===== src/rtl/sauria_dma_request_issuer.sv =====
// sauria_dma_request_issuer: walks tile pointers and issues DMA requests for each tile.
// Define SAURIA_DMA_PSUMS_WB_EN to enable psums write-back requests (kind 3) and FINAL_WB.
module sauria_dma_request_issuer #(
    parameter int ADDR_W = 32,
    parameter int MAX_OUT = 4
) (
    input  logic              clk,
    input  logic              rstn,
    input  logic              start,
    input  logic [ADDR_W-1:0] ifmaps_base,
    input  logic [ADDR_W-1:0] weights_base,
    input  logic [ADDR_W-1:0] psums_base,
    input  logic [ADDR_W-1:0] ifmap_xcounter,
    input  logic [ADDR_W-1:0] ifmap_ycounter,
    input  logic [ADDR_W-1:0] ifmap_ccounter,
    input  logic [ADDR_W-1:0] psums_xcounter,
    input  logic [ADDR_W-1:0] psums_ycounter,
    input  logic [ADDR_W-1:0] psums_kcounter,
    input  logic [ADDR_W-1:0] weights_ccounter,
    input  logic [ADDR_W-1:0] weights_kcounter,
    input  logic              ifmaps_change,
    input  logic              psums_change,
    input  logic              weights_change,
    input  logic              last_iter,
    output logic              ptr_advance,
    output logic              req_valid,
    input  logic              req_ready,
    output logic [ADDR_W-1:0] req_addr,
    output logic [1:0]        req_kind,
    input  logic              dma_done,
    output logic              busy,
    output logic              finished,
    output logic              protocol_err
);
    localparam int OW = $clog2(MAX_OUT + 1);
    localparam logic [OW-1:0] MAX_CNT = OW'(MAX_OUT);
`ifdef SAURIA_DMA_PSUMS_WB_EN
    localparam logic WB_EN = 1'b1;
`else
    localparam logic WB_EN = 1'b0;
`endif
    typedef enum logic [2:0] {IDLE, CHECK, ISSUE, DRAIN, ADVANCE, FINAL_WB, DONE} state_t;
    state_t state_q, state_d;
    logic [OW-1:0] out_q, out_d;
    logic [3:0] pend_q, pend_d;
    logic last_q, last_d, first_q, first_d, perr_q, perr_d, valid_q, valid_d;
    logic adv_q, adv_d, fin_q, fin_d, busy_q, busy_d;
    logic [ADDR_W-1:0] ifm_q, ifm_d, wts_q, wts_d, psum_q, psum_d, prev_q, prev_d, addr_q, addr_d;
    logic [1:0] kind_q, kind_d;
    logic hs, dn, issuing;
    assign ptr_advance = adv_q;
    assign req_valid = valid_q;
    assign req_addr = addr_q;
    assign req_kind = kind_q;
    assign busy = busy_q;
    assign finished = fin_q;
    assign protocol_err = perr_q;
    // pend bits in issue order: [0] psums wr, [1] ifmaps rd, [2] weights rd, [3] psums rd
    always_comb begin
        hs = valid_q & req_ready;
        dn = dma_done & (out_q != '0);
        out_d = out_q + OW'(hs) - OW'(dn);
        perr_d = perr_q | (dma_done & (out_q == '0));
        pend_d = hs ? pend_q & (pend_q - 4'd1) : pend_q;
        state_d = state_q;
        last_d = last_q;
        first_d = first_q;
        prev_d = prev_q;
        ifm_d = ifm_q;
        wts_d = wts_q;
        psum_d = psum_q;
        issuing = (state_q == ISSUE || state_q == FINAL_WB) && !valid_q && pend_q != '0 && out_d < MAX_CNT;
        valid_d = issuing | (valid_q & ~req_ready);
        kind_d = !issuing ? kind_q : pend_q[0] ? 2'd3 : pend_q[1] ? 2'd0 : pend_q[2] ? 2'd1 : 2'd2;
        addr_d = !issuing ? addr_q :
                 pend_q[0] ? (state_q == FINAL_WB ? psum_q : prev_q) :
                 pend_q[1] ? ifm_q : pend_q[2] ? wts_q : psum_q;
        case (state_q)
            IDLE: state_d = start ? CHECK : IDLE;
            CHECK: begin
                last_d = last_iter;
                ifm_d = ifmaps_base + ifmap_xcounter + ifmap_ycounter + ifmap_ccounter;
                wts_d = weights_base + weights_ccounter + weights_kcounter;
                psum_d = psums_base + psums_xcounter + psums_ycounter + psums_kcounter;
                pend_d = {psums_change, weights_change, ifmaps_change, WB_EN & psums_change & ~first_q};
                state_d = ISSUE;
            end
            ISSUE: state_d = (pend_d == '0 && !valid_d) ? DRAIN : ISSUE;
            DRAIN: begin
                state_d = out_q != '0 ? DRAIN : !last_q ? ADVANCE : WB_EN ? FINAL_WB : DONE;
                pend_d = (out_q == '0 && last_q && WB_EN) ? 4'b0001 : pend_d;
            end
            ADVANCE: begin
                prev_d = psum_q;
                first_d = 1'b0;
                state_d = CHECK;
            end
            FINAL_WB: state_d = (pend_d == '0 && !valid_d && out_d == '0) ? DONE : FINAL_WB;
            DONE: begin
                first_d = 1'b1;
                state_d = IDLE;
            end
            default: state_d = IDLE;
        endcase
        adv_d = state_d == ADVANCE;
        fin_d = state_d == DONE;
        busy_d = state_d != IDLE;
    end
    always_ff @(posedge clk) begin
        if (!rstn) begin
            state_q <= IDLE;
            out_q <= '0;
            pend_q <= '0;
            last_q <= 1'b0;
            first_q <= 1'b1;
            perr_q <= 1'b0;
            valid_q <= 1'b0;
            adv_q <= 1'b0;
            fin_q <= 1'b0;
            busy_q <= 1'b0;
            ifm_q <= '0;
            wts_q <= '0;
            psum_q <= '0;
            prev_q <= '0;
            addr_q <= '0;
            kind_q <= '0;
        end else begin
            state_q <= state_d;
            out_q <= out_d;
            pend_q <= pend_d;
            last_q <= last_d;
            first_q <= first_d;
            perr_q <= perr_d;
            valid_q <= valid_d;
            adv_q <= adv_d;
            fin_q <= fin_d;
            busy_q <= busy_d;
            ifm_q <= ifm_d;
            wts_q <= wts_d;
            psum_q <= psum_d;
            prev_q <= prev_d;
            addr_q <= addr_d;
            kind_q <= kind_d;
        end
    end
endmodule


===== config.mk =====
export PLATFORM = ihp-sg13g2
export DESIGN_NAME = sauria_dma_request_issuer
export DESIGN_NICKNAME = d
export VERILOG_FILES = /design/src/rtl/sauria_dma_request_issuer.sv
export SDC_FILE = /design/constraint.sdc
export NUM_CORES = 1
export LEC_CHECK = 0
export BUFFER_PORTS_ARGS = -buffer_cell sg13g2_buf_2
export CAP_MARGIN = 20
export CORE_ASPECT_RATIO = 1.4
export CORE_MARGIN = 20
export CORE_UTILIZATION = 38
export DETAILED_ROUTE_END_ITERATION = 8
export HOLD_SLACK_MARGIN = 0.12
export PLACE_DENSITY = 0.61
export SKIP_LAST_GASP = 1
export SYNTH_ARGS = -nofsm -noshare
export SYNTH_HDL_FRONTEND = slang
export SYNTH_SLANG_ARGS = --single-unit

===== constraint.sdc =====
create_clock -name clk -period 5.1 [get_ports clk]
set_input_delay 0.51 -clock clk [delete_from_list [all_inputs] [get_ports clk]]
set_output_delay 0.51 -clock clk [all_outputs]
set_load 0.1 [all_outputs]

# Word-level counts from Yosys, hierarchy flattened
# Index checks and enable logic that the tools add are counted.
op_classes:
  n_addsub: 11
  n_eq_ne: 7
  bitwise_logic: 9
  n_reduce_logical: 16
  order_cmp: 1
  mux: 15
op_table:
  columns: ["op", "n"]
  rows:
  - ["$add 32x32->32", 8]
  - ["$mux 32", 4]
  - ["$pmux 3 s6", 1]
  - ["$eq 3x3->1 const B", 4]
  - ["$mux 2", 5]
  - ["$logic_not 3->1", 3]
  - ["$mux 4", 2]
  - ["$eq 3x2->1 const B", 2]
  - ["$reduce_bool 3->1", 2]
  - ["$logic_and 1x1->1", 5]
  - ["$and 1x1->1", 4]
  - ["$and 4x4->4", 1]
  - ["$logic_not 4->1", 1]
  - ["$reduce_bool 4->1", 1]
  - ["$sub 4x1->4 const B", 1]
  - ["$add 3x1->3", 1]
  - ["$eq 3x1->1 const B", 1]
  - ["$lt 3x3->1 const B", 1]
  - ["$mux 3", 1]
  - ["$sub 3x1->3", 1]
  - ["$logic_not 1->1", 2]
  - ["$mux 1", 2]
  - ["$not 1->1", 2]
  - ["$or 1x1->1", 2]
  - ["2 further kinds", 2]
word_totals:
  inputBits: 361
  ff_bits: 178
  word_cells: 75
  output_inout_bits: 39

# Logic depth before layout (Yosys ltp)
# Gate-level depths: netlist (run 1).
depth:
  ltp_word: 12
  mapped_depth: 27
  depth_no_buf: 20

# Worst setup path before layout (run 1)
# Ideal clock, no wire load.
synth_path:
  path_type: "input-to-reg"
  start: "in ifmap_xcounter[9]"
  end: "reg ifm_q[29]"
  path_buffers: 4
  setup_ns: 0.121
  path_stages: 24
  path_slack_ns: 1.622
  arrival_ns: 3.357
  required_ns: 4.979
  cell_sequence: "buf_1 or2_1 a221oi_1 xnor2_1 xnor2_1 nor4_1 nand3b_1 o21ai_1 buf_2 o21ai_1 a221oi_1 o21ai_1 buf_2 a22oi_1 o21ai_1 buf_2 a22oi_1 nand3_1 a21oi_2 or3_1 nand3_1 or4_1 mux2_1 nor2_1"
synth_via:
  elab_chain_len: 3
synth_rtl:
  columns: ["item", "line_no", "text"]
  rows:
  - ["start, declared", "13", "input logic [ADDR_W-1:0] ifmap_xcounter,"]
  - ["$add 32x32->32 (3 in series)", "82", "ifm_d = ifmaps_base + ifmap_xcounter + ifmap_ycounter + ifmap_ccounter;"]
  - ["end signal, assigned", "138", "ifm_q <= ifm_d;"]
  - ["end, declared", "48", "logic [ADDR_W-1:0] ifm_q, ifm_d, wts_q, wts_d, psum_q, psum_d, prev_q, prev_d, addr_q, addr_d;"]
# No other way between the ends.
# A chain may end at the register's enable or synchronous reset.

# Worst setup path after layout (run 1)
layout_path:
  start: "in ifmap_xcounter[1]"
  end: "reg ifm_q[31]"
# Same word-level chain as after synthesis.

==> qor.yml, run 1 <==
status: "finished with violations"
violations: "max-fanout violations"
cts_tree: "done"
cp-end-kind: "flip-flop"
grt_pass1_vias: 19800
wl_metal2_um: 48400
tap_cells: 0
slowest_stage: "a221oi_1"
yosysWarningCount: 1
hp-class: "flip-flop to flip-flop"
cp.required_ps: 5250
mostFrequentLayoutCell: "a21oi_1"
yosys-mux-area-fraction_pct: 3.81
min_delay_path_depth: 2
track_usage_pct: 8.43
yosys.area.top_type_share_pct: 23.4
metal4_length_um: 1470
ys_seq_area_share_pct: 23.4
synth_area_leaders: "dfrbpq_1 23%, xnor2_1 14%, a21oi_1 10%"
wl_per_cell_um: 23.4
cp_data_arrival_time_ps: 3930
power.density_mw_per_mm2: 143
utilization_pct: 44.5
cts.repair.resized: 0
layout_min_cycle_time_ps: 3780
die_w_um: 305
critPathMaxFanout: 5
crit_type: "primary input to flip-flop"
period_share_pct: 74.1
instances_no_fill: 3578
worstRegToRegCells: 10
postCtsSetupRepairBufs: 0
cts_made_buffers: 49
drive_gt1_share_pct: 13.1
path_delay_family: "compound AO/OA/AOI/OAI gates"
holdPathEnd: "protocol_err"
multi_input_area_mm2: 0.0258
die_y_um: 410
place_congestion: 0.552
final.setup.tns_ps: 0
num_rows: 97
finalHoldViolations: 0
drc: 0
clk_pin_slew_ps: 20
rr_endpoint: "req_addr[12]"
worst_slew_pin_slew_ps: 722
wl_um: 83700
final_antenna_net_count: 0
power.leakage_nw: 3520
slew_viol_final: 0
coreArea_mm2: 0.0968
cpMostUsedCell: "o21ai_1"
clk_path_buf_depth: 3
path_buf_inv: 1
skew_ps: 4.38
drv_cap: 0
cts_hold_buf: 0
vdd_drop_max_v: 0.00810
critPathLaunchType: "primary input"
num_vias: 20200
grt_pass1_wl_um: 127000
drt_first_iter_violations: 833
synth_comb_area_leader: "simple AND/OR/NAND/NOR gates"
cp_cell_sequence: "buf_2, xnor2_1, xor2_1, a22oi_1, nor3_1, o21ai_1, a221oi_1, o21ai_1, o21ai_1, a221oi_1, o21ai_1, a22oi_1, o21ai_1, a22oi_1, nand3_1, nand3_1, a22oi_1, and2_1, a21oi_1, xnor2_1, o21ai_1"
drt_first_pass_iters: 4
fillers: 6281
reg2reg_slack_ps: 3020
fin_nets: 3927
clk_latency_ps: 290
final_cell_mix: "410 x a21oi_1, 399 x nor2_1, 399 x buf_2, 391 x nand2_1, 358 x xnor2_1"
syn_inst: 3099
io_pins: 400
fmax_mhz: 265
place_inst: 3515
wl_metal3_um: 33800
die-area_mm2: 0.125
overflow: 0
antenna_found_initial: 0
r2r-start: "state_q[2]"
grt_max_degree: 17
rsz0062_at_grt: "false"
io_buffers: 399
start_util_pct: 38.5
setup_violations: 0
ctsHtreeMaxLevel: 5
hpwl_um: 71800
synth_compound_area_share_pct: 21.8
cts_sinks: 178
drv_fanout: 1
min_from: "protocol_err"
synth-simple-area-share_pct: 26.3
vias_per_cell: 5.66
ys_types: 39
slew_headroom_pct: 71.2
syn_avg_cell_area_um2: 12.0
n_antenna_cell: 0
synth_seq_cells: 178
synth_area_mm2: 0.0372
synth_xor_area_share_pct: 17.4
root_buffer: "buf_16"
regArea_mm2: 0.00872
synth_top_area_cell: "dfrbpq_1"
area_growth_syn_to_layout_pct: 15.6
max_stage_delay_ps: 350
-- worst min-delay path: stages (launching register included) --
cell	delay, ps
dfrbpq_1	170
a21oi_1	50
nor2_1	30
-- sequential cells by signal, summed over array words and instances (netlist names) --
signal,count
req_kind,2
wts_q,32
ifm_q,32
pend_q,4
busy,1
finished,1
req_addr,32
protocol_err,1
prev_q,32
req_valid,1
last_q,1
state_q,3
out_q,3
psum_q,32
ptr_advance,1
-- power by group --
part           switching, mW  internal (mW)
Clock                  0.539           1.40
Sequential            0.0687           2.07
Combinational           1.22          0.860
-- Yosys cell counts, drive strengths merged --
library cell and number:
or2 68, and4 4, or3 10, nor2 400, o21ai 264, a22oi 52, a21o 60, nand3 50
nand2 392, a21oi 416, inv 87, mux2 78, nand4 8, nand2b 41, nand3b 13, nor4 17
a221oi 40, and3 24, tiehi 1, dfrbpq 178, and2 71, xor2 88, or4 5, xnor2 358
buf 277, nor2b 23, nor3 74
-- area by class of cell --
type                            count  area share (%)
Clock inverter                     14           0.177
Tie cell                          178            3.00
Inverter                           87            1.10
Sequential cell                   178            20.3
Timing Repair Buffer              516            10.4
Multi-Input combinational cell   2556            59.9
Clock buffer                       49            5.16
-- cell families (layout without fill, tap and decap cells) --
logic type,after synthesis,after routing
compound gates,832,832
xor+xnor,446,446
buf+inv,364,666
flops,178,178
mux,78,78
other cells,1,178
simple gates,1200,1200
-- stage by stage --
step	hold WS, ps	worst slack [ps]	area, um^2	power [mW]
2_1_floorplan	266	1620	38500	3.75
3_3_place_gp	279	1070	40700	4.25
3_5_place_dp	286	1010	40700	4.26
4_1_cts	292	1310	43000	6.21
5_1_grt	302	870	43000	6.53
6_report	283	1320	43000	6.16
-- metal layers --
| metal | global-route usage [%] | share of wire (%) |
|---|---|---|
| Metal2 | 22.2 | 58 |
| Metal3 | 12.5 | 40 |
| Metal4 | 0 | 1.8 |
| Metal5 | 0 | 0.0012 |
-- how the worst max path moves through the flow --
stage,startpoint,cells past startpoint,slack [ps],endpoint
2_1_floorplan,ifmap_xcounter[9],24,1620,ifm_q[29]
3_3_place_gp,ifmap_xcounter[1],21,1070,ifm_q[31]
3_5_place_dp,ifmap_xcounter[1],21,1010,ifm_q[31]
4_1_cts,ifmap_xcounter[1],21,1310,ifm_q[31]
5_1_grt,ifmap_xcounter[1],21,870,ifm_q[31]
6_report,ifmap_xcounter[1],21,1320,ifm_q[31]
Power figures use the tool's default switching activity.
==> inputs of run 2 (changes only) <==
==> constraint.sdc (replaced) <==
create_clock -name clk -period 3.5 [get_ports clk]
set_input_delay 0.35 -clock clk [delete_from_list [all_inputs] [get_ports clk]]
set_output_delay 0.35 -clock clk [all_outputs]
set_load 0.1 [all_outputs]
==> run 2 against run 1 <==
The flow still finishes with violations (max-fanout violations). First-iteration DRC count fell by 4.8%. Register-to-register slack got worse by 1600 ps. Hold slack got worse by 33 ps. Clock skew rose by 0.99 ps. Setup slack got worse by 1100 ps. Die area did not move. Sequential power rose by 46%. Critical path type unchanged.
==> qor.yml, run 2 (same netlist as run 1, synthesis figures left out) <==
startpoint: "ifmap_xcounter[2]"
cp.required_ps: 3670
slew_headroom_pct: 82.7
path_buf_inv: 5
status: "finished with violations"
antenna_found_initial: 0
rsz0062_at_grt: "true"
period_share_pct: 94.4
clk_latency_ps: 290
num_rows: 97
worstRegToRegCells: 11
layout_min_cycle_time_ps: 3300
die_y_um: 410
area_growth_syn_to_layout_pct: 17.1
final.setup.tns_ps: 0
final_antenna_net_count: 0
io_pins: 400
track_usage_pct: 8.59
cp_data_arrival_time_ps: 3470
cts_hold_buf: 0
n_antenna_cell: 0
drt_first_iter_violations: 793
wl_um: 85300
wl_per_cell_um: 23.3
die-area_mm2: 0.125
endpoint: "ifm_q[29]"
drt_first_pass_iters: 5
crit_type: "primary input to flip-flop"
r2r-start: "req_valid"
drv_cap: 0
cp_num_cells: 25
cts_tree: "done"
slew_viol_final: 0
hpwl_um: 73100
slowest_stage: "or4_1"
grt_max_degree: 17
setup_violations: 0
fin_nets: 4003
vdd_drop_max_v: 0.00762
worst_slack_ps: 197
violations: "max-fanout violations"
pre_cts_slack_ps: -124
reg2reg_slack_ps: 1450
worst_slew_pin_slew_ps: 433
tap_cells: 0
start_util_pct: 38.5
vias_per_cell: 5.67
utilization_pct: 45.1
clk_path_buf_depth: 3
critPathMaxFanout: 5
drive_gt1_share_pct: 13.1
grt_pass1_vias: 20200
place_inst: 3576
drc: 0
cp-end-kind: "flip-flop"
place_congestion: 0.548
num_vias: 20700
fmax_mhz: 303
mostFrequentLayoutCell: "a21oi_1"
hp-class: "primary input to flip-flop"
final_cell_area_mm2: 0.0436
root_buffer: "buf_16"
hold-worst-slack_ps: 250
rr_endpoint: "req_addr[15]"
cpMostUsedCell: "o21ai_1"
ctsHtreeMaxLevel: 5
critPathLaunchType: "primary input"
io_buffers: 399
skew_ps: 5.38
finalHoldViolations: 0
cts_made_buffers: 49
grt_pass1_wl_um: 130000
coreArea_mm2: 0.0968
overflow: 0
power.density_mw_per_mm2: 208
total_power_mw: 9.08
clk_pin_slew_ps: 20
path_delay_family: "compound AO/OA/AOI/OAI gates"
final_cell_mix: "408 x a21oi_1, 404 x buf_2, 399 x nor2_1, 391 x nand2_1, 358 x xnor2_1"
cts_sinks: 178
power.leakage_nw: 3490
drv_fanout: 1
regArea_mm2: 0.00872
multi_input_area_mm2: 0.0258
fillers: 6260
max_stage_delay_ps: 220
instances_no_fill: 3654
dpl_cell_area_mm2: 0.0412
die_w_um: 305
## run 2: cell count changes in the layout (fill, tap and decap cells not counted), sizes merged
cell / change
buf: +76
## run 2: layout make-up
type | count | share of cell area [%]
clock buffers | 49 | 5.10
multi-input cells | 2556 | 59.2
inverters | 87 | 1.09
tie cells | 178 | 2.96
flip-flops and latches | 178 | 20.0
repair buffers | 592 | 11.5
clock inverters | 14 | 0.175
## run 2: power by group
group	switching [mW]	total (mW)	internal, mW
combinational	1.81	3.13	1.32
clock	0.787	2.83	2.04
sequential	0.106	3.12	3.01
total	2.71	9.08	6.37
## run 2: how the worst min path moves through the flow
stage	to	slack (ps)	depth (start not counted)	from
floorplan	ifm_q[31]	270	2	ifm_q[31]
global placement	wts_q[31]	280	2	wts_q[31]
detailed placement	wts_q[31]	280	2	wts_q[31]
CTS	last_q	210	3	last_iter
global route	pend_q[3]	210	3	psums_change
finish	last_q	250	3	last_iter
## run 2: per-layer routing
layer | track usage [%] | wire length [um] | vias up
Metal1 | - | - | 11400
Metal2 | 22.4 | 48900 | 9087
Metal3 | 12.8 | 34400 | 272
Metal4 | 0.0639 | 2010 | 0
Metal5 | 0 | 0 | -
## run 2: repair_timing
action                     in CTS  in global routing
setup endpoints to repair       0                  8
gates resized for setup         0                  4
setup buffers                   0                 15
## run 2: worst min-delay path, cell delays in order
cell and delay [ps]:
buf_2 60, nand2_1 40, a21oi_1 50
==> inputs of run 3 (changes only) <==
--- a/config.mk
+++ b/config.mk
@@ -6,13 +6,15 @@
 export NUM_CORES = 1
 export LEC_CHECK = 0
 export BUFFER_PORTS_ARGS = -buffer_cell sg13g2_buf_2
-export CAP_MARGIN = 20
+export CAP_MARGIN = 10
+export CELL_PAD_IN_SITES_DETAIL_PLACEMENT = 0
+export CELL_PAD_IN_SITES_GLOBAL_PLACEMENT = 1
 export CORE_ASPECT_RATIO = 1.4
 export CORE_MARGIN = 20
 export CORE_UTILIZATION = 38
 export DETAILED_ROUTE_END_ITERATION = 8
 export HOLD_SLACK_MARGIN = 0.12
-export PLACE_DENSITY = 0.61
+export PLACE_DENSITY = 0.77
 export SKIP_LAST_GASP = 1
 export SYNTH_ARGS = -nofsm -noshare
 export SYNTH_HDL_FRONTEND = slang
==> run 3 against run 2 <==
The flow still finishes with violations (max-fanout violations). Maximum frequency decreased by 0.19%. Largest power group unchanged. Clock power about the same. Critical path type unchanged. Total power increased by 0.49%. Critical path depth decreased by 1. Register-to-register slack got worse by 200 ps. Cell count increased by 0.38%. Hold slack got worse by 16 ps. Clock skew about the same.
==> qor.yml, run 3 (same netlist as run 1, synthesis figures left out) <==
worst_slew_pin_slew_ps: 370
cts_sinks: 178
final_cell_mix: "409 x a21oi_1, 408 x buf_2, 399 x nor2_1, 391 x nand2_1, 358 x xnor2_1"
io_pins: 400
p_int_mw: 6.39
die-area_mm2: 0.125
skew_ps: 5.27
slowest_stage: "xnor2_1"
tap_cells: 0
wl_metal2_um: 50000
rsz0062_at_grt: "false"
cp_num_cells: 24
hold-worst-slack_ps: 235
coreArea_mm2: 0.0968
vias_per_cell: 5.61
power.density_mw_per_mm2: 209
crit_type: "primary input to flip-flop"
drive_gt1_share_pct: 13.1
path_delay_family: "compound AO/OA/AOI/OAI gates"
utilization_pct: 45.2
fin_nets: 4017
n_antenna_cell: 0
num_vias: 20600
metal4_length_um: 1290
min_from: "psums_change"
cp_data_arrival_time_ps: 3480
total_power_mw: 9.12
final_antenna_net_count: 0
root_buffer: "buf_16"
critPathMaxFanout: 5
area_growth_syn_to_layout_pct: 17.4
power_frac_comb_pct: 34.7
start_util_pct: 38.5
die_w_um: 305
reg2reg_slack_ps: 1250
io_buffers: 399
track_usage_pct: 8.72
place_congestion: 0.557
finalHoldViolations: 0
fmax_mhz: 302
drt_first_pass_iters: 5
num_rows: 97
min_delay_path_depth: 3
max_stage_delay_ps: 210
cp.required_ps: 3670
wl_per_cell_um: 23.4
slew_headroom_pct: 85.2
ctsHtreeMaxLevel: 5
cp_cell_sequence: "buf_2, or2_1, a221oi_1, xnor2_1, a21oi_1, o21ai_1, a221oi_1, buf_2, o21ai_1, buf_2, o21ai_1, a22oi_1, a221oi_1, nor4_1, o21ai_1, a22oi_1, nand3_1, a21oi_2, buf_1, or3_1, nand3_1, or4_1, mux2_1, nor2_1"
vdd_drop_max_v: 0.00760
switchingPower_mw: 2.73
wl_um: 85900
layout_min_cycle_time_ps: 3310
period_share_pct: 94.6
status: "finished with violations"
drv_fanout: 1
drv_cap: 0
clk_latency_ps: 290
hp-class: "primary input to flip-flop"
die_y_um: 410
p_clk_share_pct: 31.1
place_inst: 3596
wl_metal3_um: 34600
clk_path_buf_depth: 3
drc: 0
swShare_pct: 30.0
r2r-start: "req_valid"
violations: "max-fanout violations"
clk_pin_slew_ps: 20
drt_first_iter_violations: 865
grt_pass1_vias: 20400
hpwl_um: 73900
cp-end-kind: "flip-flop"
antenna_found_initial: 0
grt_pass1_wl_um: 132000
slew_viol_final: 0
cpMostUsedCell: "o21ai_1"
cts_made_buffers: 49
grt_max_degree: 17
power.leakage_nw: 3470
mostFrequentLayoutCell: "a21oi_1"
rr_endpoint: "req_addr[14]"
holdPathEnd: "pend_q[3]"
instances_no_fill: 3668
overflow: 0
worstRegToRegCells: 13
setup_violations: 0
cts_tree: "done"
seqPwrFrac_pct: 34.1
critPathLaunchType: "primary input"
path_buf_inv: 4
final.setup.tns_ps: 0
-- run 3: cell types whose count changed in the layout (fill, tap and decap cells not counted), sizes merged --
cell	before	now
buf	641	655
-- run 3: worst register-to-register path: stages (launching register included) --
cell,delay [ps]
dfrbpq_1,220
and2_1,200
and2_1,160
and3_1,150
nor3_1,60
nand3b_1,340
buf_1,190
buf_1,150
buf_1,150
buf_1,160
buf_1,160
nor2_1,90
a21oi_1,40
nor2_1,60
-- run 3: power by group through the flow --
stage | sequential [mW] | combinational, mW | clock [mW]
after floorplan | 3.10 | 2.36 | 0
after global placement | 3.14 | 3.16 | 0
after detailed placement | 3.14 | 3.18 | 0
after CTS | 3.12 | 3.19 | 2.87
after global routing | 3.13 | 3.58 | 2.96
final | 3.11 | 3.17 | 2.84
-- run 3: repair_timing --
item                                    in CTS  in global routing
endpoints found under the setup margin       0                  4
setup buffers                                0                  9
hold buffers                                 0                  0
resized for setup                            0                  3
-- run 3: how the worst max path moves through the flow --
stage / start / to
after global routing: psums_xcounter[7] / psum_q[31]
after CTS: weights_ccounter[3] / wts_q[31]
after floorplan: ifmap_xcounter[9] / ifm_q[29]
after global placement: weights_ccounter[3] / wts_q[31]
final: ifmap_xcounter[2] / ifm_q[29]
after detailed placement: weights_ccounter[3] / wts_q[31]
-- run 3: area by class of cell --
class | count | area (um^2)
clock buffer | 49 | 2220
inverter | 87 | 474
multi-input combinational | 2556 | 25800
sequential | 178 | 8720
timing repair buffer | 606 | 5150
tie | 178 | 1290
fill | 6310 | 53100
clock inverter | 14 | 76.2
-- run 3: routing by layer --
metal	vias to the layer above	GRT usage, %	part of all wire [%]
Metal1	11400	-	-
Metal2	8952	23.0	58
Metal4	0	0.0269	1.5
Metal3	225	12.9	40
Metal5	-	0	0
-- run 3: metrics by stage --
stage	setup slack, ps	cell area (um^2)
2_1_floorplan	182	38500
3_3_place_gp	-7.48	41300
3_5_place_dp	-77.8	41300
4_1_cts	223	43600
5_1_grt	4.27	43700
6_report	191	43700
